The PDK used here is IHP SG13G2 with a modified .lib file: the timing, capacitance and power values were changed, while the .lef, .gds and wire RC files are unchanged. All results below are for the modified .lib, and differ from what the original PDK gives.

**config.mk**
```make
export PLATFORM = ihp-sg13g2
export DESIGN_NAME = eth_payload_packer
export DESIGN_NICKNAME = d
export VERILOG_FILES = /design/src/rtl/eth_helper_pkg.sv /design/src/rtl/eth_flush_timer.sv /design/src/rtl/eth_payload_packer.sv
export SDC_FILE = /design/constraint.sdc
export NUM_CORES = 1
export LEC_CHECK = 0
export ABC_CLOCK_PERIOD_IN_PS = 3290
export BUFFER_PORTS_ARGS = -buffer_cell sg13g2_buf_2
export CORE_UTILIZATION = 54
export CTS_BUF_LIST = sg13g2_buf_8
export CTS_CLUSTER_DIAMETER = 100
export CTS_CLUSTER_SIZE = 5
export DETAILED_ROUTE_END_ITERATION = 12
export LIB_FILES = /design/modified/sg13g2_stdcell_typ_1p20V_25C.lib
export PLACE_DENSITY_LB_ADDON = 0.3
export SETUP_SLACK_MARGIN = 0.5
export SLEW_MARGIN = 0
export SYNTH_ARGS = -nofsm -noshare
export SYNTH_HDL_FRONTEND = slang
export SYNTH_SLANG_ARGS = --single-unit
```
**constraint.sdc**
```tcl
create_clock -name ACLK -period 3.29 [get_ports ACLK]
set_input_delay 0.1645 -clock ACLK [delete_from_list [all_inputs] [get_ports ACLK]]
set_output_delay 0.1645 -clock ACLK [all_outputs]
set_load 0.005 [all_outputs]
```
**src/rtl/eth_helper_pkg.sv**
```systemverilog
// Shared constants for the Ethernet payload packer.
// Lane count, index widths, send_size encodings, counter widths.
package eth_helper_pkg;

  localparam int LANES      = 4;
  localparam int LANE_IDX_W = 2;
  localparam int CNT_W      = LANE_IDX_W + 1;
  localparam int FRAMES_W   = 16;

  localparam logic [1:0] SEND_SIZE_8B  = 2'b00;
  localparam logic [1:0] SEND_SIZE_16B = 2'b01;
  localparam logic [1:0] SEND_SIZE_24B = 2'b10;
  localparam logic [1:0] SEND_SIZE_32B = 2'b11;

  function automatic logic [1:0] lanes_to_size(
    input logic [CNT_W-1:0] n
  );
    logic [CNT_W-1:0] m;
    m = n - 1'b1;
    return m[1:0];
  endfunction

endpackage

```
**src/rtl/eth_flush_timer.sv**
```systemverilog
// Idle timer that closes a partially filled slot.
// Ports: ACLK, ARESETN, clr, en in; expire out (one cycle, never when TIMEOUT=0).
module eth_flush_timer #(
  parameter int TIMEOUT = 1024
) (
  input  logic ACLK,
  input  logic ARESETN,
  input  logic clr,
  input  logic en,
  output logic expire
);

  localparam int CW = (TIMEOUT > 1) ? $clog2(TIMEOUT) : 1;
  localparam logic [CW-1:0] LAST =
    (TIMEOUT > 0) ? CW'(TIMEOUT - 1) : '0;
  localparam logic ARMED = (TIMEOUT != 0);

  logic [CW-1:0] cnt_q;

  // Saturates at LAST so a stalled slot never wraps back to zero.
  always_ff @(posedge ACLK) begin
    if (!ARESETN || clr)
      cnt_q <= '0;
    else if (en && cnt_q != LAST)
      cnt_q <= cnt_q + 1'b1;
  end

  assign expire = ARMED & en & (cnt_q == LAST);

endmodule

```
**src/rtl/eth_payload_packer.sv**
```systemverilog
// Packs narrow AXI-Stream beats into multi-lane payload words.
// Ports: ACLK/ARESETN, S_AXIS_* sink, send_* source, frames_sent count.
module eth_payload_packer
  import eth_helper_pkg::*;
#(
  parameter int RAW_DATA_WIDTH = 256,
  parameter int LANE_WIDTH     = 64,
  parameter int FLUSH_TIMEOUT  = 1024
) (
  input  logic                      ACLK,
  input  logic                      ARESETN,
  input  logic [LANE_WIDTH-1:0]     S_AXIS_tdata,
  input  logic                      S_AXIS_tvalid,
  input  logic                      S_AXIS_tlast,
  output logic                      S_AXIS_tready,
  output logic                      send_valid,
  output logic [RAW_DATA_WIDTH-1:0] send_data,
  output logic [1:0]                send_size,
  input  logic                      send_ready,
  output logic [FRAMES_W-1:0]       frames_sent
);

  localparam int NL = RAW_DATA_WIDTH / LANE_WIDTH;

  logic                             live_q;
  logic                             closed_q;
  logic [CNT_W-1:0]                 cnt_q;
  logic [NL-1:0][LANE_WIDTH-1:0]    fill_q;
  logic                             out_v_q;
  logic [RAW_DATA_WIDTH-1:0]        out_d_q;
  logic [1:0]                       out_s_q;
  logic [FRAMES_W-1:0]              frames_q;

  logic                             accept;
  logic                             close_now;
  logic                             rel;
  logic                             move;
  logic                             expire;
  logic                             tmr_en;
  logic [CNT_W-1:0]                 cnt_n;
  logic [NL-1:0][LANE_WIDTH-1:0]    fill_n;

  assign S_AXIS_tready = live_q & ~closed_q;
  assign accept        = S_AXIS_tvalid & S_AXIS_tready;
  assign tmr_en        = S_AXIS_tready & (cnt_q != '0) & ~accept;
  assign rel           = out_v_q & send_ready;

  assign close_now = (accept &
                      (S_AXIS_tlast | cnt_q == CNT_W'(NL - 1)))
                   | expire;

  // A slot closing this cycle may move straight out, so the
  // output slot sees the word including the closing beat.
  assign move = (close_now | closed_q) & (~out_v_q | rel);

  always_comb begin
    fill_n = fill_q;
    cnt_n  = cnt_q + CNT_W'(accept);
    if (accept)
      fill_n[cnt_q[LANE_IDX_W-1:0]] = S_AXIS_tdata;
  end

  eth_flush_timer #(
    .TIMEOUT (FLUSH_TIMEOUT)
  ) u_timer (
    .ACLK    (ACLK),
    .ARESETN (ARESETN),
    .clr     (~tmr_en),
    .en      (tmr_en),
    .expire  (expire)
  );

  // Fill slot is zeroed on every move, so lanes never written
  // in the next word are already zero when it leaves.
  always_ff @(posedge ACLK) begin
    if (!ARESETN) begin
      live_q   <= 1'b0;
      closed_q <= 1'b0;
      cnt_q    <= '0;
      fill_q   <= '0;
    end else begin
      live_q <= 1'b1;
      if (move) begin
        closed_q <= 1'b0;
        cnt_q    <= '0;
        fill_q   <= '0;
      end else begin
        closed_q <= closed_q | close_now;
        cnt_q    <= cnt_n;
        fill_q   <= fill_n;
      end
    end
  end

  always_ff @(posedge ACLK) begin
    if (!ARESETN) begin
      out_v_q  <= 1'b0;
      out_d_q  <= '0;
      out_s_q  <= SEND_SIZE_8B;
      frames_q <= '0;
    end else begin
      if (move) begin
        out_v_q <= 1'b1;
        out_d_q <= fill_n;
        out_s_q <= lanes_to_size(cnt_n);
      end else if (rel) begin
        out_v_q <= 1'b0;
      end
      if (rel)
        frames_q <= frames_q + 1'b1;
    end
  end

  assign send_valid  = out_v_q;
  assign send_data   = out_d_q;
  assign send_size   = out_s_q;
  assign frames_sent = frames_q;

endmodule
```
**ihp-sg13g2_excerpts/config.mk**
```make
# From ihp-sg13g2/config.mk (excerpt)
# The design's config.mk overrides what is set with ?=.
export DONT_USE_CELLS += \
sg13g2_lgcp_1 \
sg13g2_sighold \
sg13g2_slgcp_1 \
sg13g2_dfrbp_2
export IO_PLACER_V ?= Metal2
export IO_PLACER_H ?= Metal3
export MIN_ROUTING_LAYER    ?= Metal2
export MAX_ROUTING_LAYER    ?= Metal5
```
**ihp-sg13g2_excerpts/tech.lef**
```lef
# From ihp-sg13g2/lef/sg13g2_tech.lef (excerpt)
LAYER Metal2
  TYPE ROUTING ;
  DIRECTION VERTICAL ;
  PITCH 0.48 ;
  WIDTH 0.20 ;
END Metal2
LAYER Metal3
  TYPE ROUTING ;
  DIRECTION HORIZONTAL ;
  PITCH 0.42 ;
  WIDTH 0.20 ;
END Metal3
LAYER Metal4
  TYPE ROUTING ;
  DIRECTION VERTICAL ;
  PITCH 0.48 ;
  WIDTH 0.20 ;
END Metal4
LAYER Metal5
  TYPE ROUTING ;
  DIRECTION HORIZONTAL ;
  PITCH 0.42 ;
  WIDTH 0.20 ;
END Metal5
# From ihp-sg13g2/lef/sg13g2_stdcell.lef (excerpt)
SITE CoreSite
  CLASS CORE ;
  SIZE 0.48 BY 3.78 ;
END CoreSite
```
**ihp-sg13g2_excerpts/setRC.tcl**
```tcl
# From ihp-sg13g2/setRC.tcl (excerpt)
# Resistance in kohm and capacitance in pF, per um of wire. Final timing uses extracted values instead.
set_layer_rc -layer Metal2 -resistance 2.53519E-03 -capacitance 1.69121E-04
set_layer_rc -layer Metal3 -resistance 1.54329E-03 -capacitance 1.82832E-04
set_layer_rc -layer Metal4 -resistance 6.31424E-04 -capacitance 1.66454E-04
set_layer_rc -layer Metal5 -resistance 6.84051E-04 -capacitance 8.57431E-05
set_wire_rc -signal -resistance 2.07259E-03 -capacitance 1.73072E-04
set_wire_rc -clock -resistance 2.48603E-03 -capacitance 1.44812E-04
```
**ihp-sg13g2_excerpts/modified/cells.lib**
```liberty
/* modified .lib: these are not the original PDK's values */
/* An excerpt, not the whole library; the values are the modified ones that the flow read. It holds,
   for a selection of cell families, the type with the most instances after synthesis of run 1. Some
   cells of the worst setup path after layout of run 1 are included. Delay tables are given for some
   arcs of that path, cut to the rows and columns near its slews and loads. Where several tables fit
   an arc's edges, the slowest sets its delay; tables that set no delay on this path are left out.
   The other tables are samples, cut to their first index points. Everything else is left out. */
/* /design/modified/sg13g2_stdcell_typ_1p20V_25C.lib (modified) */
library (sg13g2_stdcell_typ_1p20V_25C) {
  delay_model : table_lookup;
  capacitive_load_unit (1,pf);
  leakage_power_unit : "1pW";
  time_unit : "1ns";
  voltage_unit : "1V";
  input_threshold_pct_fall : 50;
  input_threshold_pct_rise : 50;
  nom_voltage : 1.2;
  output_threshold_pct_fall : 50;
  output_threshold_pct_rise : 50;
  slew_lower_threshold_pct_fall : 20;
  slew_lower_threshold_pct_rise : 20;
  slew_upper_threshold_pct_fall : 80;
  slew_upper_threshold_pct_rise : 80;
  power_lut_template (POWER_7x7ds1) {
    variable_1 : input_transition_time;
    variable_2 : total_output_net_capacitance;
  }
  lu_table_template (TIMING_DELAY_7x7ds1) {
    variable_1 : input_net_transition;
    variable_2 : total_output_net_capacitance;
  }
  power_lut_template (passive_POWER_7x1ds1) {
    variable_1 : input_transition_time;
  }
  cell (sg13g2_a21oi_1) {
    area : 9.072;
    cell_leakage_power : 135.083;
    pin (Y) {
      direction : "output";
      function : "!((A1*A2)+B1)";
    }
    pin (A1) {
      direction : "input";
      capacitance : 0.0037674;
      rise_capacitance : 0.0037324;
      fall_capacitance : 0.0038024;
    }
    pin (A2) {
      direction : "input";
      capacitance : 0.00381186;
      rise_capacitance : 0.00386977;
      fall_capacitance : 0.00375395;
    }
    pin (B1) {
      direction : "input";
      capacitance : 0.00359786;
      rise_capacitance : 0.003686;
      fall_capacitance : 0.00350974;
    }
  }
  cell (sg13g2_a221oi_1) {
    area : 14.5152;
    pin (Y) {
      direction : "output";
      function : "!((A1*A2)+(B1*B2)+C1)";
      timing () {
        related_pin : "A2";
        timing_sense : negative_unate;
        timing_type : combinational;
        when : "(A1 * !B1 * !B2 * !C1)";
        cell_fall (TIMING_DELAY_7x7ds1) {
          index_1 ("0.0966, 0.174, 0.3294");
          index_2 ("0.001, 0.0234, 0.039");
          values ( \
            "0.13259, 0.288992, 0.38766", \
            "0.168111, 0.339112, 0.440673", \
            "0.221634, 0.423366, 0.535138" \
          );
        }
      }
    }
    pin (A1) {
      direction : "input";
      capacitance : 0.00370819;
      rise_capacitance : 0.00367656;
      fall_capacitance : 0.00373981;
    }
    pin (A2) {
      direction : "input";
      capacitance : 0.00375309;
      rise_capacitance : 0.00381345;
      fall_capacitance : 0.00369274;
    }
    pin (B1) {
      direction : "input";
      capacitance : 0.00365566;
      rise_capacitance : 0.00364526;
      fall_capacitance : 0.00366606;
    }
    pin (B2) {
      direction : "input";
      capacitance : 0.00377574;
      rise_capacitance : 0.00385656;
      fall_capacitance : 0.00369493;
    }
    pin (C1) {
      direction : "input";
      capacitance : 0.00356988;
      rise_capacitance : 0.00366671;
      fall_capacitance : 0.00347304;
    }
  }
  cell (sg13g2_and2_1) {
    area : 9.072;
    cell_leakage_power : 116.969;
    pin (X) {
      direction : "output";
      function : "(A*B)";
    }
    pin (A) {
      direction : "input";
      capacitance : 0.00246628;
      rise_capacitance : 0.00246804;
      fall_capacitance : 0.00246452;
    }
    pin (B) {
      direction : "input";
      capacitance : 0.00246004;
      rise_capacitance : 0.00251181;
      fall_capacitance : 0.00240826;
    }
  }
  cell (sg13g2_and4_1) {
    area : 14.5152;
    pin (X) {
      direction : "output";
      function : "(A*B*C*D)";
      timing () {
        related_pin : "D";
        timing_sense : positive_unate;
        timing_type : combinational;
        cell_rise (TIMING_DELAY_7x7ds1) {
          index_1 ("0.0186, 0.0966, 0.174");
          index_2 ("0.001, 0.0234, 0.039");
          values ( \
            "0.289115, 0.460606, 0.554847", \
            "0.346971, 0.519255, 0.613233", \
            "0.389464, 0.563914, 0.657869" \
          );
        }
      }
    }
    pin (A) {
      direction : "input";
      capacitance : 0.00229868;
      rise_capacitance : 0.00228571;
      fall_capacitance : 0.00231165;
    }
    pin (B) {
      direction : "input";
      capacitance : 0.00242092;
      rise_capacitance : 0.00245435;
      fall_capacitance : 0.00238747;
    }
    pin (C) {
      direction : "input";
      capacitance : 0.00241645;
      rise_capacitance : 0.00245892;
      fall_capacitance : 0.00237399;
    }
    pin (D) {
      direction : "input";
      capacitance : 0.00242418;
      rise_capacitance : 0.0024758;
      fall_capacitance : 0.00237254;
    }
  }
  cell (sg13g2_buf_1) {
    area : 7.2576;
    cell_leakage_power : 75.0156;
    pin (X) {
      direction : "output";
      function : "A";
    }
    pin (A) {
      direction : "input";
      capacitance : 0.00183335;
      rise_capacitance : 0.00185711;
      fall_capacitance : 0.00180958;
    }
  }
  cell (sg13g2_buf_8) {
    area : 23.5872;
    pin (X) {
      direction : "output";
      function : "A";
      timing () {
        related_pin : "A";
        timing_sense : positive_unate;
        timing_type : combinational;
        cell_fall (TIMING_DELAY_7x7ds1) {
          index_1 ("0.0186, 0.0966");
          index_2 ("0.001, 0.1872, 0.312");
          values ( \
            "0.126082, 0.257168, 0.328604", \
            "0.200396, 0.333902, 0.405458" \
          );
        }
      }
    }
    pin (A) {
      direction : "input";
      capacitance : 0.00693828;
      rise_capacitance : 0.00705417;
      fall_capacitance : 0.0068224;
    }
  }
  cell (sg13g2_dfrbpq_1) {
    area : 48.9888;
    cell_leakage_power : 510.516;
    pin (Q) {
      direction : "output";
      function : "IQ";
    }
    pin (CLK) {
      direction : "input";
      capacitance : 0.00332362;
      rise_capacitance : 0.00356322;
      fall_capacitance : 0.00304408;
      internal_power () {
        rise_power (passive_POWER_7x1ds1) {
          index_1 ("0.0186, 0.0966");
          values ( \
            "0.0180063, 0.0173766" \
          );
        }
      }
    }
    pin (D) {
      direction : "input";
      capacitance : 0.00170354;
      rise_capacitance : 0.00169144;
      fall_capacitance : 0.00171566;
    }
    pin (RESET_B) {
      direction : "input";
      capacitance : 0.00610399;
      rise_capacitance : 0.00611591;
      fall_capacitance : 0.00609406;
    }
    ff (IQ,IQN) {
      clear : "RESET_B'";
      clocked_on : "CLK";
      next_state : "D";
    }
  }
  cell (sg13g2_dfrbpq_2) {
    area : 50.8032;
    pin (Q) {
      direction : "output";
      function : "IQ";
      timing () {
        related_pin : "CLK";
        timing_sense : non_unate;
        timing_type : rising_edge;
        cell_rise (TIMING_DELAY_7x7ds1) {
          index_1 ("0.0186, 0.0966, 0.174");
          index_2 ("0.001, 0.0468, 0.078");
          values ( \
            "0.281365, 0.401932, 0.475111", \
            "0.344447, 0.464999, 0.538122", \
            "0.387601, 0.508126, 0.581181" \
          );
        }
      }
    }
    pin (CLK) {
      direction : "input";
      capacitance : 0.00333487;
      rise_capacitance : 0.00357488;
      fall_capacitance : 0.00305485;
    }
    pin (D) {
      direction : "input";
      capacitance : 0.00170794;
      rise_capacitance : 0.001696;
      fall_capacitance : 0.00171989;
    }
    pin (RESET_B) {
      direction : "input";
      capacitance : 0.00615686;
      rise_capacitance : 0.0061693;
      fall_capacitance : 0.00614651;
    }
    ff (IQ,IQN) {
      clear : "RESET_B'";
      clocked_on : "CLK";
      next_state : "D";
    }
  }
  cell (sg13g2_inv_1) {
    area : 5.4432;
    cell_leakage_power : 46.6224;
    pin (Y) {
      direction : "output";
      function : "!(A)";
      timing () {
        related_pin : "A";
        timing_sense : negative_unate;
        timing_type : combinational;
        cell_rise (TIMING_DELAY_7x7ds1) {
          index_1 ("0.0186, 0.0966");
          index_2 ("0.001, 0.0234");
          values ( \
            "0.031464, 0.129892", \
            "0.0609451, 0.19489" \
          );
        }
      }
    }
    pin (A) {
      direction : "input";
      capacitance : 0.00301082;
      rise_capacitance : 0.00306516;
      fall_capacitance : 0.0029565;
    }
  }
  cell (sg13g2_mux2_1) {
    area : 18.144;
    cell_leakage_power : 189.681;
    pin (X) {
      direction : "output";
      function : "(!S*A0)+(S*A1)";
      timing () {
        related_pin : "A0";
        timing_sense : positive_unate;
        timing_type : combinational;
        cell_rise (TIMING_DELAY_7x7ds1) {
          index_1 ("0.0186, 0.0966");
          index_2 ("0.001, 0.0234");
          values ( \
            "0.115866, 0.219437", \
            "0.16795, 0.272008" \
          );
        }
      }
      internal_power () {
        related_pin : "S";
        rise_power (POWER_7x7ds1) {
          index_1 ("0.0186, 0.0966");
          index_2 ("0.001, 0.0234");
          values ( \
            "0.0150674, 0.0156992", \
            "0.0149158, 0.0155156" \
          );
        }
      }
    }
    pin (A0) {
      direction : "input";
      capacitance : 0.00336447;
      rise_capacitance : 0.00341584;
      fall_capacitance : 0.00331308;
    }
    pin (A1) {
      direction : "input";
      capacitance : 0.00349038;
      rise_capacitance : 0.00354155;
      fall_capacitance : 0.00343921;
    }
    pin (S) {
      direction : "input";
      capacitance : 0.00611088;
      rise_capacitance : 0.00616687;
      fall_capacitance : 0.00605488;
    }
  }
  cell (sg13g2_nand2_1) {
    area : 7.2576;
    cell_leakage_power : 60.9342;
    pin (Y) {
      direction : "output";
      function : "!(A*B)";
      timing () {
        related_pin : "A";
        timing_sense : negative_unate;
        timing_type : combinational;
        cell_rise (TIMING_DELAY_7x7ds1) {
          index_1 ("0.0186, 0.0966, 0.174");
          index_2 ("0.001, 0.0234, 0.039");
          values ( \
            "0.0247626, 0.0946777, 0.141805", \
            "0.0476391, 0.141169, 0.189977", \
            "0.0590554, 0.178006, 0.232643" \
          );
        }
      }
    }
    pin (A) {
      direction : "input";
      capacitance : 0.00303023;
      rise_capacitance : 0.00307402;
      fall_capacitance : 0.00298643;
    }
    pin (B) {
      direction : "input";
      capacitance : 0.00312703;
      rise_capacitance : 0.00325083;
      fall_capacitance : 0.00300321;
    }
  }
  cell (sg13g2_nor2b_1) {
    area : 9.072;
    cell_leakage_power : 89.878;
    pin (Y) {
      direction : "output";
      function : "!(A+!B_N)";
      timing () {
        related_pin : "A";
        timing_sense : negative_unate;
        timing_type : combinational;
        cell_rise (TIMING_DELAY_7x7ds1) {
          index_1 ("0.0186, 0.0966");
          index_2 ("0.001, 0.0234, 0.039");
          values ( \
            "0.0731165, 0.347942, 0.53459", \
            "0.120586, 0.420955, 0.607841" \
          );
        }
      }
    }
    pin (A) {
      direction : "input";
      capacitance : 0.00271884;
      rise_capacitance : 0.00278756;
      fall_capacitance : 0.00265011;
    }
    pin (B_N) {
      direction : "input";
      capacitance : 0.00210731;
      rise_capacitance : 0.0021354;
      fall_capacitance : 0.00207924;
    }
  }
  cell (sg13g2_o21ai_1) {
    area : 9.072;
    cell_leakage_power : 135.505;
    pin (Y) {
      direction : "output";
      function : "!((A1+A2)*B1)";
      timing () {
        related_pin : "A2";
        timing_sense : negative_unate;
        timing_type : combinational;
        cell_rise (TIMING_DELAY_7x7ds1) {
          index_1 ("0.0186, 0.0966, 0.174");
          index_2 ("0.001, 0.0234");
          values ( \
            "0.109365, 0.404601", \
            "0.164368, 0.471225", \
            "0.202974, 0.536307" \
          );
        }
      }
      internal_power () {
        related_pin : "B1";
        rise_power (POWER_7x7ds1) {
          index_1 ("0.0186, 0.0966");
          index_2 ("0.001, 0.0234");
          values ( \
            "0.00258921, 0.00337439", \
            "0.00235473, 0.00301353" \
          );
        }
      }
    }
    pin (A1) {
      direction : "input";
      capacitance : 0.00407958;
      rise_capacitance : 0.00419166;
      fall_capacitance : 0.00396749;
    }
    pin (A2) {
      direction : "input";
      capacitance : 0.00404213;
      rise_capacitance : 0.00426832;
      fall_capacitance : 0.00381593;
    }
    pin (B1) {
      direction : "input";
      capacitance : 0.00388365;
      rise_capacitance : 0.00399254;
      fall_capacitance : 0.00377476;
    }
  }
  cell (sg13g2_tiehi) {
    area : 7.2576;
    cell_leakage_power : 51.6788;
    pin (L_HI) {
      direction : "output";
      function : "1";
    }
  }
  cell (sg13g2_xor2_1) {
    area : 14.5152;
    cell_leakage_power : 201.451;
    pin (X) {
      direction : "output";
      function : "(A^B)";
      timing () {
        related_pin : "A";
        timing_sense : non_unate;
        timing_type : combinational;
        cell_rise (TIMING_DELAY_7x7ds1) {
          index_1 ("0.0186, 0.0966");
          index_2 ("0.001, 0.0234, 0.039");
          values ( \
            "0.107469, 0.348921, 0.51429", \
            "0.159831, 0.409494, 0.575401" \
          );
        }
      }
    }
    pin (A) {
      direction : "input";
      capacitance : 0.00586018;
      rise_capacitance : 0.00592992;
      fall_capacitance : 0.00579042;
    }
    pin (B) {
      direction : "input";
      capacitance : 0.00523832;
      rise_capacitance : 0.00532111;
      fall_capacitance : 0.00515554;
    }
  }
}
```
The following results are with the modified .lib, not the original.
Word level (Yosys, flattened, before mapping)
Cells that the tools add are included.
{"block": "classes", "mux": 7, "bitwise_logic": 17, "n_reduce_logical": 7, "eq_ne": 3, "add_sub_neg": 4, "order_cmp": 2}
{"op": "256-bit bitwise mux", "n": 1}
{"op": "256-bit 2-to-1 mux", "n": 1}
{"op": "64-bit demux with 2-bit select", "n": 1}
{"op": "64-bit 2-to-1 mux", "n": 1}
{"op": "16-bit by 1-bit adder with 16-bit output, second input constant", "n": 1}
{"op": "10-bit by 1-bit adder with 10-bit output, second input constant", "n": 1}
{"op": "10-bit == test, second input constant", "n": 1}
{"op": "10-bit inequality test, second input constant", "n": 1}
{"op": "1-bit AND", "n": 8}
{"op": "1-bit NOT", "n": 5}
{"op": "1-bit bitwise OR", "n": 4}
{"op": "3-bit by 1-bit adder with 3-bit output", "n": 1}
{"op": "3-bit by 2-bit == test with 1-bit output, second input constant", "n": 1}
{"op": "2-bit by 3-bit < comparator with 1-bit output, second input constant", "n": 1}
{"op": "1-bit 2-to-1 mux", "n": 3}
{"op": "3-bit nonzero test", "n": 1}
{"op": "2-bit by 1-bit greater-or-equal comparator with 1-bit output, second input constant", "n": 1}
{"op": "1-bit logical AND", "n": 2}
{"op": "2-bit nonzero test", "n": 1}
{"op": "2-bit OR reduction", "n": 1}
{"op": "2-bit by 1-bit subtractor with 2-bit output, second input constant", "n": 1}
{"op": "1-bit zero test", "n": 1}
{"op": "1-bit logical OR", "n": 1}
{"block": "totals", "input_bits": 69, "reg_bits": 546, "out_inout_bits": 276, "word_cells": 52}

Longest topological paths before layout
Gate-level depths: netlist of run 1.
{"block": "logic_depth", "depth_word": 10, "depth_mapped": 11, "ltp_nobuf": 5}

By module
From an unflattened synthesis of run 1, not the netlist that was laid out.
{"block": "unflattened", "cells_unflattened": 2516, "hier_area_um2": 45904.3}
{"mod": "eth_payload_packer", "cells_each": 2459, "seq_area_each_um2": 26258.0, "instances": 1, "area_each_um2": 44975.3}
{"mod": "eth_flush_timer", "cells_each": 57, "seq_area_each_um2": 489.9, "instances": 1, "area_each_um2": 929.0}

Least setup slack after synthesis of run 1
No wires, ideal clock.
{"block": "synth_path", "path_type": "reg-to-reg", "from": "register u_timer.cnt_q[6]", "to": "register out_d_q[145] (netlist: send_data[145])", "period_less_slack_ps": 2799, "path_stages_with_launch": 11, "t_arrival_ps": 2551, "slack_ps": 491, "n_path_buf": 6, "required_ps": 3042, "setup_ps": 248, "path_cell_list": "dfrbpq_1 > buf_8 > and4_1 > buf_8 > and4_1 > a221oi_1 > buf_8 > buf_16 > buf_16 > buf_16 > o21ai_1"}
{"block": "synth_via", "elab_chain_cells": 5}
{"element": "from (decl)", "line_no": "eth_flush_timer.sv:18", "source": "logic [CW-1:0] cnt_q;"}
{"element": "from (signal assigned)", "line_no": "eth_flush_timer.sv:25", "source": "cnt_q <= cnt_q + 1'b1;"}
{"element": "10-bit == test", "line_no": "eth_flush_timer.sv:28", "source": "assign expire = ARMED & en & (cnt_q == LAST);"}
{"element": "1-bit AND", "line_no": "eth_flush_timer.sv:28"}
{"element": "1-bit bitwise OR", "line_no": "eth_payload_packer.sv:50", "source": "| expire;"}
{"element": "1-bit bitwise OR", "line_no": "eth_payload_packer.sv:54", "source": "assign move = (close_now | closed_q) & (~out_v_q | rel);"}
{"element": "1-bit AND", "line_no": "eth_payload_packer.sv:54"}
{"element": "to (signal assigned)", "line_no": "eth_payload_packer.sv:104", "source": "out_d_q <= fill_n;"}
{"element": "to (decl)", "line_no": "eth_payload_packer.sv:30", "source": "logic [RAW_DATA_WIDTH-1:0] out_d_q;"}
No other way between the ends.
A chain may end at the register's enable or synchronous reset.

Worst setup path in the final report of run 1
{"block": "layout_path", "from": "register u_timer.cnt_q[8]", "to": "register out_d_q[52] (netlist: send_data[52])"}
Same word-level chain as after synthesis.

Cells and area after synthesis of run 1, for the excerpt's cell types
{"cell_type": "dfrbpq_1", "n": 546, "total_area_um2": 26747.9}
{"cell_type": "nand2_1", "n": 268, "total_area_um2": 1945.0}
{"cell_type": "o21ai_1", "n": 260, "total_area_um2": 2358.7}
{"cell_type": "nor2b_1", "n": 258, "total_area_um2": 2340.6}
{"cell_type": "mux2_1", "n": 256, "total_area_um2": 4644.9}
{"cell_type": "buf_1", "n": 134, "total_area_um2": 972.5}
{"cell_type": "buf_8", "n": 53, "total_area_um2": 1250.1}
{"cell_type": "xor2_1", "n": 13, "total_area_um2": 188.7}
{"cell_type": "and2_1", "n": 13, "total_area_um2": 117.9}
{"cell_type": "inv_1", "n": 9, "total_area_um2": 49.0}
{"cell_type": "a21oi_1", "n": 6, "total_area_um2": 54.4}
{"cell_type": "and4_1", "n": 4, "total_area_um2": 58.1}
{"cell_type": "a221oi_1", "n": 2, "total_area_um2": 29.0}
{"cell_type": "tiehi", "n": 1, "total_area_um2": 7.3}
{"cell_type": "other types (14)", "n": 405, "total_area_um2": 4668.5}
{"cell_type": "all cells", "n": 2228, "total_area_um2": 45432.6}

Slew, load and delay along the final worst setup path of run 1
Loads are pin plus wire capacitance. Wire resistance can move a delay away from a plain table lookup.
{"block": "layout_path_start", "path_type": "reg-to-reg", "launch_clk_at_ns": 0.8077}
{"cell_type": "dfrbpq_2", "arc": "CLK to Q", "edges": "rise to rise", "wire_delay_in_ns": 0.0000, "in_slew_ns": 0.0615, "load_cap_pF": 0.0120, "cell_delay_ns": 0.3449, "out_arrival_ns": 1.1526}
{"cell_type": "and4_1", "arc": "D to X", "edges": "rise to rise", "wire_delay_in_ns": 0.0002, "in_slew_ns": 0.0641, "load_cap_pF": 0.0084, "cell_delay_ns": 0.3798, "out_arrival_ns": 1.5326}
{"cell_type": "and4_1", "arc": "D to X", "edges": "rise to rise", "wire_delay_in_ns": 0.0001, "in_slew_ns": 0.1195, "load_cap_pF": 0.0142, "cell_delay_ns": 0.4617, "out_arrival_ns": 1.9944}
{"cell_type": "a221oi_1", "arc": "A2 to Y", "edges": "rise to fall", "wire_delay_in_ns": 0.0003, "in_slew_ns": 0.1698, "load_cap_pF": 0.0054, "cell_delay_ns": 0.1995, "out_arrival_ns": 2.1941}
{"cell_type": "buf_1", "arc": "A to X", "edges": "fall to fall", "wire_delay_in_ns": 0.0000, "in_slew_ns": 0.2053, "load_cap_pF": 0.0066, "cell_delay_ns": 0.2510, "out_arrival_ns": 2.4452}
{"cell_type": "buf_1", "arc": "A to X", "edges": "fall to fall", "wire_delay_in_ns": 0.0001, "in_slew_ns": 0.0710, "load_cap_pF": 0.0074, "cell_delay_ns": 0.1816, "out_arrival_ns": 2.6269}
{"cell_type": "buf_8", "arc": "A to X", "edges": "fall to fall", "wire_delay_in_ns": 0.0000, "in_slew_ns": 0.0666, "load_cap_pF": 0.0688, "cell_delay_ns": 0.2191, "out_arrival_ns": 2.8460}
{"cell_type": "buf_16", "arc": "A to X", "edges": "fall to fall", "wire_delay_in_ns": 0.0029, "in_slew_ns": 0.0824, "load_cap_pF": 0.0925, "cell_delay_ns": 0.2192, "out_arrival_ns": 3.0680}
{"cell_type": "buf_16", "arc": "A to X", "edges": "fall to fall", "wire_delay_in_ns": 0.0018, "in_slew_ns": 0.0676, "load_cap_pF": 0.0736, "cell_delay_ns": 0.1985, "out_arrival_ns": 3.2683}
{"cell_type": "buf_16", "arc": "A to X", "edges": "fall to fall", "wire_delay_in_ns": 0.0008, "in_slew_ns": 0.0603, "load_cap_pF": 0.0337, "cell_delay_ns": 0.1775, "out_arrival_ns": 3.4467}
{"cell_type": "o21ai_1", "arc": "A2 to Y", "edges": "fall to rise", "wire_delay_in_ns": 0.0004, "in_slew_ns": 0.0469, "load_cap_pF": 0.0112, "cell_delay_ns": 0.2656, "out_arrival_ns": 3.7126}
{"block": "layout_capture", "t_arrival_ns": 3.7128, "required_ns": 3.7738, "slack_ns": 0.0610}

The following results are with the modified .lib, not the original.
==> results of run 1 <==
## cell families (layout without fill, tap and decap cells)
logic type	Yosys count	count (layout)	share of synthesized area
buffers and inverters	279	958	0.0865
AND/OR/NAND/NOR	855	855	0.161
AO/OA/AOI/OAI	268	268	0.0538
other	1	546	0.000160
multiplexers	256	256	0.102
XOR/XNOR	23	23	0.00735
flip-flops	546	546	0.589
## routing by layer
layer	share of wire	vias to the layer above	routed length (um)
Metal5	0.000059	-	6
Metal4	0.036	2	3680
Metal3	0.40	512	40900
Metal2	0.56	8874	56700
Metal1	-	9815	-
## final cells by class
cell class                 instances  area [um^2]  area share
sequential                       546        26800       0.425
clock buffer                     129         3040      0.0483
clock inverter                     2         16.3    0.000259
multi-input combinational       1402        15100       0.240
tie                              546         3960      0.0629
timing repair buffer             818        14100       0.224
inverter                           9         49.0    0.000777
## worst register-to-register path, stage delays in order (launching register included)
cell	delay [ns]
dfrbpq_2	0.34
and4_1	0.38
and4_1	0.46
a221oi_1	0.20
buf_1	0.25
buf_1	0.18
buf_8	0.22
buf_16	0.22
buf_16	0.20
buf_16	0.18
o21ai_1	0.27
## path summary, 6_finish.rpt
check                   end  depth (start not counted)             start  slack, ns
max           send_data[52]                         10  u_timer.cnt_q[8]       0.06
min              fill_q[64]                          3   S_AXIS_tdata[0]       0.06
max reg2reg   send_data[52]                         10  u_timer.cnt_q[8]       0.06
min reg2reg  send_data[202]                          2    send_data[202]       0.51
## registers in the layout (all words and copies together) (netlist names)
register / cells
fill_q: 256
send_data: 256
frames_sent: 16
u_timer.cnt_q: 10
cnt_q: 3
send_size: 2
closed_q: 1
live_q: 1
send_valid: 1
## synth_stat cells, drive strengths merged
master  instances
nand3b          2
and2           13
nor2           13
xnor2          10
nor2b         266
and3            2
xor2           13
a21oi           6
tiehi           1
dfrbpq        546
nor4            1
nor3           11
a221oi          2
nand4           7
mux2          256
nand2         269
nand2b          2
inv             9
nand3         265
and4            4
o21ai         260
buf           270
## power by group through the flow
stage                     combinational (mW)  clock [mW]  sequential, mW
final                                   1.30        5.60            14.7
after global placement                 0.649           0            15.0
after floorplan                        0.603           0            14.9
after CTS                               1.03        5.61            14.7
after detailed placement               0.658           0            15.0
after global routing                    1.37        5.91            14.7
## metrics by stage
stage / cell area, um^2 / instances / utilization
detailed placement: 51200 / 3181 / 0.616
global placement: 51200 / 3181 / 0.616
floorplan: 49400 / 2773 / -
CTS: 59900 / 3409 / 0.720
finish: 63000 / 3452 / 0.758
global route: 63000 / 3452 / 0.758
## what timing repair did
item                       in CTS  in global routing
resized for setup             458                275
setup endpoints to repair     509                526
hold endpoints to repair      387                  0
pin swaps                     124                115
hold buffers                   63                  0
setup buffers                  34                 43
==> impl_results.md, run 1 <==
* Status: complete, but fails checks
* Violated checks: max-fanout violations
* Flops & latches, synth at 546
* Cell family with most CP delay: buffers and inverters
* Average wire per standard cell at approximately 29 um
* Sequential fraction of the synthesis area at 0.589
* Worst stage delay on the critical path at 0.46 ns
* Pwr Density at 342 mW/mm^2
* 1st-pass router iterations at 4
* RSZ-0062 raised after global routing: yes
* Max-fanout violation count at 1
* Final ANT Viol Nets at 0
* WP buf/inv at 6
* CP Data Arrival Time at 3.71 ns
* Worst rel slew slack at 0.763
* GRT Overall Usage at 0.115
* Metal4 Track Usage GR at 0.00220
* Pin count of the biggest net entering global routing at 17
* CTS Buffer Depth at 3
* Vias per cell at 5.56
* Vias post-DR at approximately 19000
* Final GP Congestion at 0.561
* CTS buffer count at 127
* Most common cell after layout, fill and taps aside: tiehi
* Sequential share of power at 0.680
* Fin nets at ~3500
* Max-cap violations at 0
* Clk pwr share at 0.259
* Initial antenna violation count at 0
* Net Sw Frac at 0.112
* DRC at 0
* PnR worst setup slack at a little over 0.06 ns
* Std cell rows at 76
* Slew of the pin with the lowest slew margin at 0.595 ns
* Global routing usage on Metal2 at 0.297
* Min-delay worst type: in -> reg
* Pleak at 1600 nW
* Yosys cell types at 28
* DP HPWL at between 60000 and 70000 um
* Maximum fanout along the worst path at 7
* Internal power at 19.2 mW
* Vert. Die Dim at 325 um
* Yosys top cell area share at 0.589
* Final Total Pwr at 21.6 mW
* Setup CP Type: reg -> reg
* Final period util at 0.981
* Root Buffer: buf_8
* Cells after synthesis at 2228
* Clock sink total at 546
* Initial core utilization at 0.546
* DRT iter0 DRCs at 1037
* Clock Latency Late Sink at 0.81 ns
* N_taps at 0
* Peak Freq at a little over 0.3 GHz
* Quantity of I/O buffers inserted on ports at between 300 and 400
* Crit. End Element: flop
* CTS tree: done
* Critical Path Most Common Cell: buf_16
* Area leader, netlist: dfrbpq_1
* Final Critical Period at 3.23 ns
* Syn Std Cell Area at 0.0454 mm^2
* Clk_skew at 0.0231 ns
* GR peak layer: Metal2
* Core area at 0.0832 mm^2
* First-pass GRT wire length at 145000 um
* Crit start category: flop
* Syn_area_per_cell at 20.4 um^2
* Worst VDD drop at 4.16 mV
* Metal3 usage at 0.173
* Place WS at -0.249 ns
* Combinational Power Share at 0.060
* Crit path required time at roughly 3.8 ns
* YS warnings at 1
* Area Overhead vs Synth at 38.7%
* IO Pins at around 350
* Vias in the first global route at 19684
* Hold_ws at 0.0560 ns
* CP max-delay cell: and4_1
* DIE WIDTH at between 300 and 400 um
* CP Cell Sequence: and4_1, and4_1, a221oi_1, buf_1, buf_1, buf_8, buf_16, buf_16, buf_16, o21ai_1
* Ant diodes at 0
* Share of post-route cells with drive strength above 1 at 0.240
* Final Max Slew Viols at 0
* CTS H-tree depth at 4
* Gr ovfl total at 0
* Commonest cells after routing, fill and taps aside: 546 x tiehi, 540 x dfrbpq_1, 370 x buf_2, 268 x nand2_1, 265 x nand3_1
* Final Hold Viols at 0
* Post-Route Setup TNS at 0 ns
* Synth top area cells: dfrbpq_1 59%, mux2_1 10%, nand3_1 5.3%
* Die area at 0.106 mm^2
* Setup-failing EPs final at 0
* Clock slew at reported path FFs at 0.06 ns
* Filler cell count at between 3000 and 4000
* Psw at 2.41 mW
* DRT Wirelength at 101000 um
(Power assumes the default switching activity.)
==> run 2: changes to the inputs <==
Settings changed: CORE_ASPECT_RATIO set to 1.2.
The following results are with the modified .lib, not the original.
==> run 2 against run 1 <==
Against the previous run: the run still ends with max-fanout violations unresolved; design area is 1.3% higher; die area hardly changed; global-route usage is 0.17 points higher; first-iteration DRC count is 7.0% higher; setup slack better by 0.091 ns; non-clock buffer count is 32 higher; routed wire length is 0.59% higher; hold slack better by 0.076 ns; flip-flop and latch count stayed put; sequential power hardly changed; sequential share of layout area is 0.54 points lower; power is 0.31% higher; largest cell class unchanged.
==> impl_results.md, run 2 (synthesis gave the netlist of run 1 again) <==
* Clock slew at reported path FFs at approximately 0.070 ns
* Fin nets at ~3600
* Final ANT Viol Nets at 0
* CTS Buffer Depth at 3
* Filler cell count at around 2900
* PnR worst setup slack at 0.152 ns
* Crit path to: send_data[155]
* Reg2Reg Setup Slack at 0.15 ns
* Slew of the pin with the lowest slew margin at roughly 0.44 ns
* Register area at 0.0268 mm^2
* Worst reg2reg path depth at 9
* Setup CP Type: reg -> reg
* Hold_ws at 0.132 ns
* DRT Wirelength at 102000 um
* DRT iter0 DRCs at 1110
* CP Data Arrival Time at 3.60 ns
* Final Critical Period at between 3 and 4 ns
* Std cell rows at 83
* Final GP Congestion at 0.556
* FF-to-FF End: send_data[155]
* Pleak at around 1600 nW
* CTS tree: done
* Status: complete, but fails checks
* Violated checks: max-fanout violations
* Max-fanout violation count at 1
* Psw at between 2 and 2.5 mW
* Worst reg2reg startpoint: u_timer.cnt_q[3]
* Die area at 0.106 mm^2
* Pin count of the biggest net entering global routing at 17
* Internal power at a little under 20 mW
* Net Sw Frac at 0.112
* Share of post-route cells with drive strength above 1 at 0.242
* Average wire per standard cell at 29.2 um
* Initial antenna violation count at 0
* Most common cell after layout, fill and taps aside: tiehi
* Pwr Density at roughly 340 mW/mm^2
* Crit start category: flop
* Maximum fanout along the worst path at 8
* Initial core utilization at 0.548
* Vias in the first global route at 19979
* DP HPWL at 66900 um
* Worst VDD drop at 7.98 mV
* Quantity of I/O buffers inserted on ports at 344
* Place WS at -0.334 ns
* Setup-failing EPs final at 0
* Final Hold Viols at 0
* Vert. Die Dim at 353 um
* Peak Freq at approximately 0.32 GHz
* N_taps at 0
* Clk pwr share at 0.260
* Clk_skew at slightly below 0.02 ns
* 1st-pass router iterations at 5
* CTS buffer count at 127
* IO Pins at 345
* Core area at between 0.08 and 0.09 mm^2
* Ant diodes at 0
* Sequential share of power at 0.678
* Combinational Power Share at 0.062
* Min-delay worst type: in -> reg
* Vias post-DR at just under 20000
* Area Overhead vs Synth at 40.5%
* Clock sink total at ~550
* Final period util at 0.954
* First-pass GRT wire length at 146000 um
* Setup crit start: u_timer.cnt_q[3]
* Crit. End Element: flop
* Vias per cell at 5.59
* Crit path required time at roughly 3.8 ns
* GRT Overall Usage at 0.116
* Gr ovfl total at 0
* DIE WIDTH at 300 um
* CTS H-tree depth at 4
* Max-cap violations at 0
* Commonest cells after routing, fill and taps aside: 546 x tiehi, 541 x dfrbpq_1, 379 x buf_2, 268 x nand2_1, 265 x nand3_1
* Clock Latency Late Sink at 0.81 ns
* Area of the multi-input gates at 0.0151 mm^2
* RSZ-0062 raised after global routing: yes
* Final Max Slew Viols at 0
* DRC at 0
* Worst rel slew slack at 0.824
* Root Buffer: buf_8
-- run 2: changes by cell type in the layout (fill, tap and decap cells not counted), moves of 4 or more --
cell and delta:
buf_4 +4, nor2b_1 +10, nor2b_2 -10, buf_16 +17, buf_8 -7, buf_1 +5, dlygate4sd3_1 +4, buf_2 +9
-- run 2: how the worst min path moves through the flow --
stage	from	slack, ns	cells after the start	to
after CTS	S_AXIS_tvalid	0.02	5	closed_q
final	S_AXIS_tvalid	0.13	5	closed_q
after global routing	S_AXIS_tvalid	0.05	5	closed_q
after floorplan	ARESETN	0.22	0	live_q
after global placement	send_data[107]	0.48	2	send_data[107]
after detailed placement	send_data[54]	0.48	2	send_data[54]
-- run 2: critical path, stage by stage (launching register included) --
cell	delay (ns)
dfrbpq_2	0.33
and4_1	0.36
and4_1	0.41
a221oi_1	0.19
buf_2	0.32
buf_16	0.25
buf_16	0.20
buf_16	0.20
buf_16	0.19
o21ai_1	0.33
-- run 2: layout make-up --
type / instances / area share
clock buffer: 129 / 0.0477
clock inverter: 2 / 0.000256
inverter: 9 / 0.000767
multi-input combinational: 1402 / 0.236
sequential: 546 / 0.419
tie: 546 / 0.0621
timing repair buffer: 850 / 0.234
-- run 2: metrics by stage --
step / cells / setup TNS (ns) / power [mW] / utilization / instance area, um^2
final: 3484 / 0 / 21.6 / 0.769 / 63900
after global routing: 3484 / -0.0900 / 22.0 / 0.769 / 63900
after CTS: 3439 / 0 / 21.4 / 0.733 / 60800
after detailed placement: 3191 / -21.20 / 15.6 / 0.618 / 51300
after global placement: 3191 / -6.18 / 15.6 / 0.618 / 51300
after floorplan: 2773 / 0 / 15.6 / - / 49400
-- run 2: power groups by stage --
| stage | clock network, mW | registers (mW) | logic (mW) |
|---|---|---|---|
| detailed placement | 0 | 15.0 | 0.653 |
| global route | 5.92 | 14.7 | 1.42 |
| CTS | 5.60 | 14.7 | 1.09 |
| global placement | 0 | 15.0 | 0.643 |
| floorplan | 0 | 14.9 | 0.603 |
| finish | 5.62 | 14.7 | 1.35 |
-- run 2: repair_timing --
item,4_1_cts,5_1_grt
setup endpoints to repair,513,524
hold buffers,67,0
setup buffers,50,45
gates resized for setup,485,290
pin swaps,160,81
hold endpoints to repair,441,0
-- run 2: per-layer routing --
metal	global-route usage	vias to the layer above	wire length [um]
Metal5	0	-	34
Metal4	0.00137	6	3140
Metal3	0.183	524	43100
Metal2	0.293	9060	55600
Metal1	-	9870	-
==> run 3: changes to the inputs <==
--- a/constraint.sdc
+++ b/constraint.sdc
@@ -3,2 +3,2 @@
 set_output_delay 0.1645 -clock ACLK [all_outputs]
-set_load 0.005 [all_outputs]
+set_load 0.02 [all_outputs]
The following results are with the modified .lib, not the original.
==> run 3 against run 2 <==
Against the previous run: the run still ends with max-fanout violations unresolved; critical path depth unchanged; register-to-register slack got worse by 0.08 ns; routed wire length shrank 0.30%; clock power about the same; setup slack got worse by 0.079 ns.
==> impl_results.md, run 3 (synthesis gave the netlist of run 1 again) <==
* Status: complete, but fails checks
* Violated checks: max-fanout violations
* Worst reg2reg startpoint: send_valid
* GRT Overall Usage at 0.113
* Vert. Die Dim at about 350 um
* DRC at 0
* DIE WIDTH at 300 um
* Initial core utilization at 0.548
* Final Max Slew Viols at 0
* Net Sw Frac at 0.114
* 1st-pass router iterations at 5
* IO Pins at 345
* Most common cell after layout, fill and taps aside: tiehi
* Clock Latency Late Sink at 0.81 ns
* Crit path required time at 3.80 ns
* Root Buffer: buf_8
* Final Hold Viols at 0
* Internal power at 19.2 mW
* Final ANT Viol Nets at 0
* Metal3 usage at 0.183
* CTS tree: done
* Gr ovfl total at 0
* N_taps at 0
* DP HPWL at a little under 70000 um
* Clock slew at reported path FFs at approximately 0.060 ns
* Pin count of the biggest net entering global routing at 17
* Metal4 Track Usage GR at 0.00101
* GR peak layer: Metal2
* Average wire per standard cell at slightly below 30 um
* Clk_skew at 0.0271 ns
* Max-cap violations at 0
* Crit start category: flop
* Min-delay worst type: in -> reg
* Psw at 2.46 mW
* Ant diodes at 0
* Hold path startpoint: ARESETN
* Final period util at 0.978
* Filler cell count at 3006
* CTS buffer count at around 130
* DRT iter0 DRCs at approximately 1000
* Setup crit start: send_valid
* Pleak at 1570 nW
* CTS Buffer Depth at 3
* Die area at between 0.1 and 0.15 mm^2
* Crit. End Element: flop
* Share of post-route cells with drive strength above 1 at 0.233
* Post-Route Setup TNS at 0 ns
* Peak Freq at between 0.3 and 0.4 GHz
* Vias per cell at 5.58
* Pwr Density at 342 mW/mm^2
* Fin nets at 3543
* Clock sink total at 546
* Final Critical Period at 3.22 ns
* Setup-failing EPs final at 0
* Sequential share of power at 0.678
* Placement Cell Area at roughly 0.051 mm^2
* Slew of the pin with the lowest slew margin at 0.407 ns
* First-pass GRT wire length at 141000 um
* RSZ-0062 raised after global routing: yes
* Vias in the first global route at 19689
* Combinational Power Share at 0.061
* Vias post-DR at 19436
* CTS H-tree depth at 4
* Finished Cell Area at roughly 0.063 mm^2
* Std cell rows at 83
* Worst VDD drop at 4.29 mV
* Core area at slightly above 0.08 mm^2
* CP Data Arrival Time at 3.73 ns
* DRT Wirelength at just over 100000 um
* Final GP Congestion at 0.560
* Clk pwr share at 0.261
* Commonest cells after routing, fill and taps aside: 546 x tiehi, 544 x dfrbpq_1, 375 x buf_2, 268 x nand2_1, 265 x nand3_1
* Quantity of I/O buffers inserted on ports at 344
* Worst rel slew slack at 0.838
* Area Overhead vs Synth at 39.1%
* Max-fanout violation count at 1
* Global routing usage on Metal2 at 0.275
* Initial antenna violation count at 0
* Maximum fanout along the worst path at 7
* Setup CP Type: reg -> reg
* Hold_ws at approximately 0.17 ns
## run 3: cell count changes in the layout (fill, tap and decap cells not counted), moves of 5 or more
cell,change
buf_1,+5
buf_4,+7
nor2b_2,-10
buf_16,-17
inv_1,+6
nor2b_1,+10
## run 3: area by class of cell
class | count | area [um^2] | share of cell area
flip-flops and latches | 546 | 26800 | 0.423
inverters | 9 | 49.0 | 0.000775
repair buffers | 842 | 14300 | 0.226
clock buffers | 129 | 3040 | 0.0482
clock inverters | 8 | 49.0 | 0.000775
multi-input cells | 1402 | 15000 | 0.238
tie cells | 546 | 3960 | 0.0627
## run 3: path summary, 6_finish.rpt
kind                                 endpoint  slack, ns  cells after the start
worst max-delay path              fill_q[232]       0.07                      9
worst min-delay path                   live_q       0.17                      2
worst max register to register    fill_q[232]       0.07                      9
worst min register to register  send_data[60]       0.51                      2
## run 3: power groups by stage
stage	Clock, mW	Combinational (mW)	Sequential, mW
after floorplan	0	0.603	15.0
after global placement	0	0.662	15.0
after detailed placement	0	0.672	15.0
after CTS	5.63	1.06	14.7
after global routing	5.95	1.38	14.7
final	5.65	1.32	14.7
## run 3: critical path, cell delays in order (launching register included)
cell	delay, ns
dfrbpq_2	0.34
nor2b_2	0.34
nor4_2	0.20
a221oi_1	0.45
buf_1	0.33
nand2_2	0.30
buf_8	0.35
buf_16	0.22
buf_16	0.18
nor2b_1	0.20
## run 3: timing repair
action,4_1_cts,5_1_grt
pin swaps,96,50
setup buffers,40,43
hold buffers,64,2
hold endpoints to repair,412,3
endpoints found under the setup margin,518,525
resized for setup,445,266
## run 3: stage by stage
stage          total power [mW]  utilization  setup WS, ns  instances
4_1_cts                    21.4        0.722         0.272       3437
5_1_grt                    22.0        0.761        -0.187       3482
6_report                   21.6        0.761        0.0727       3482
3_5_place_dp               15.6        0.618        -0.563       3196
2_1_floorplan              15.6            -         0.491       2773
3_3_place_gp               15.6        0.618        -0.486       3195
## run 3: routing by layer
metal,vias up,part of all wire,wire [um]
Metal3,480,0.43,43500
Metal5,-,0.00012,12
Metal4,4,0.028,2850
Metal1,9877,-,-
Metal2,9075,0.54,55100
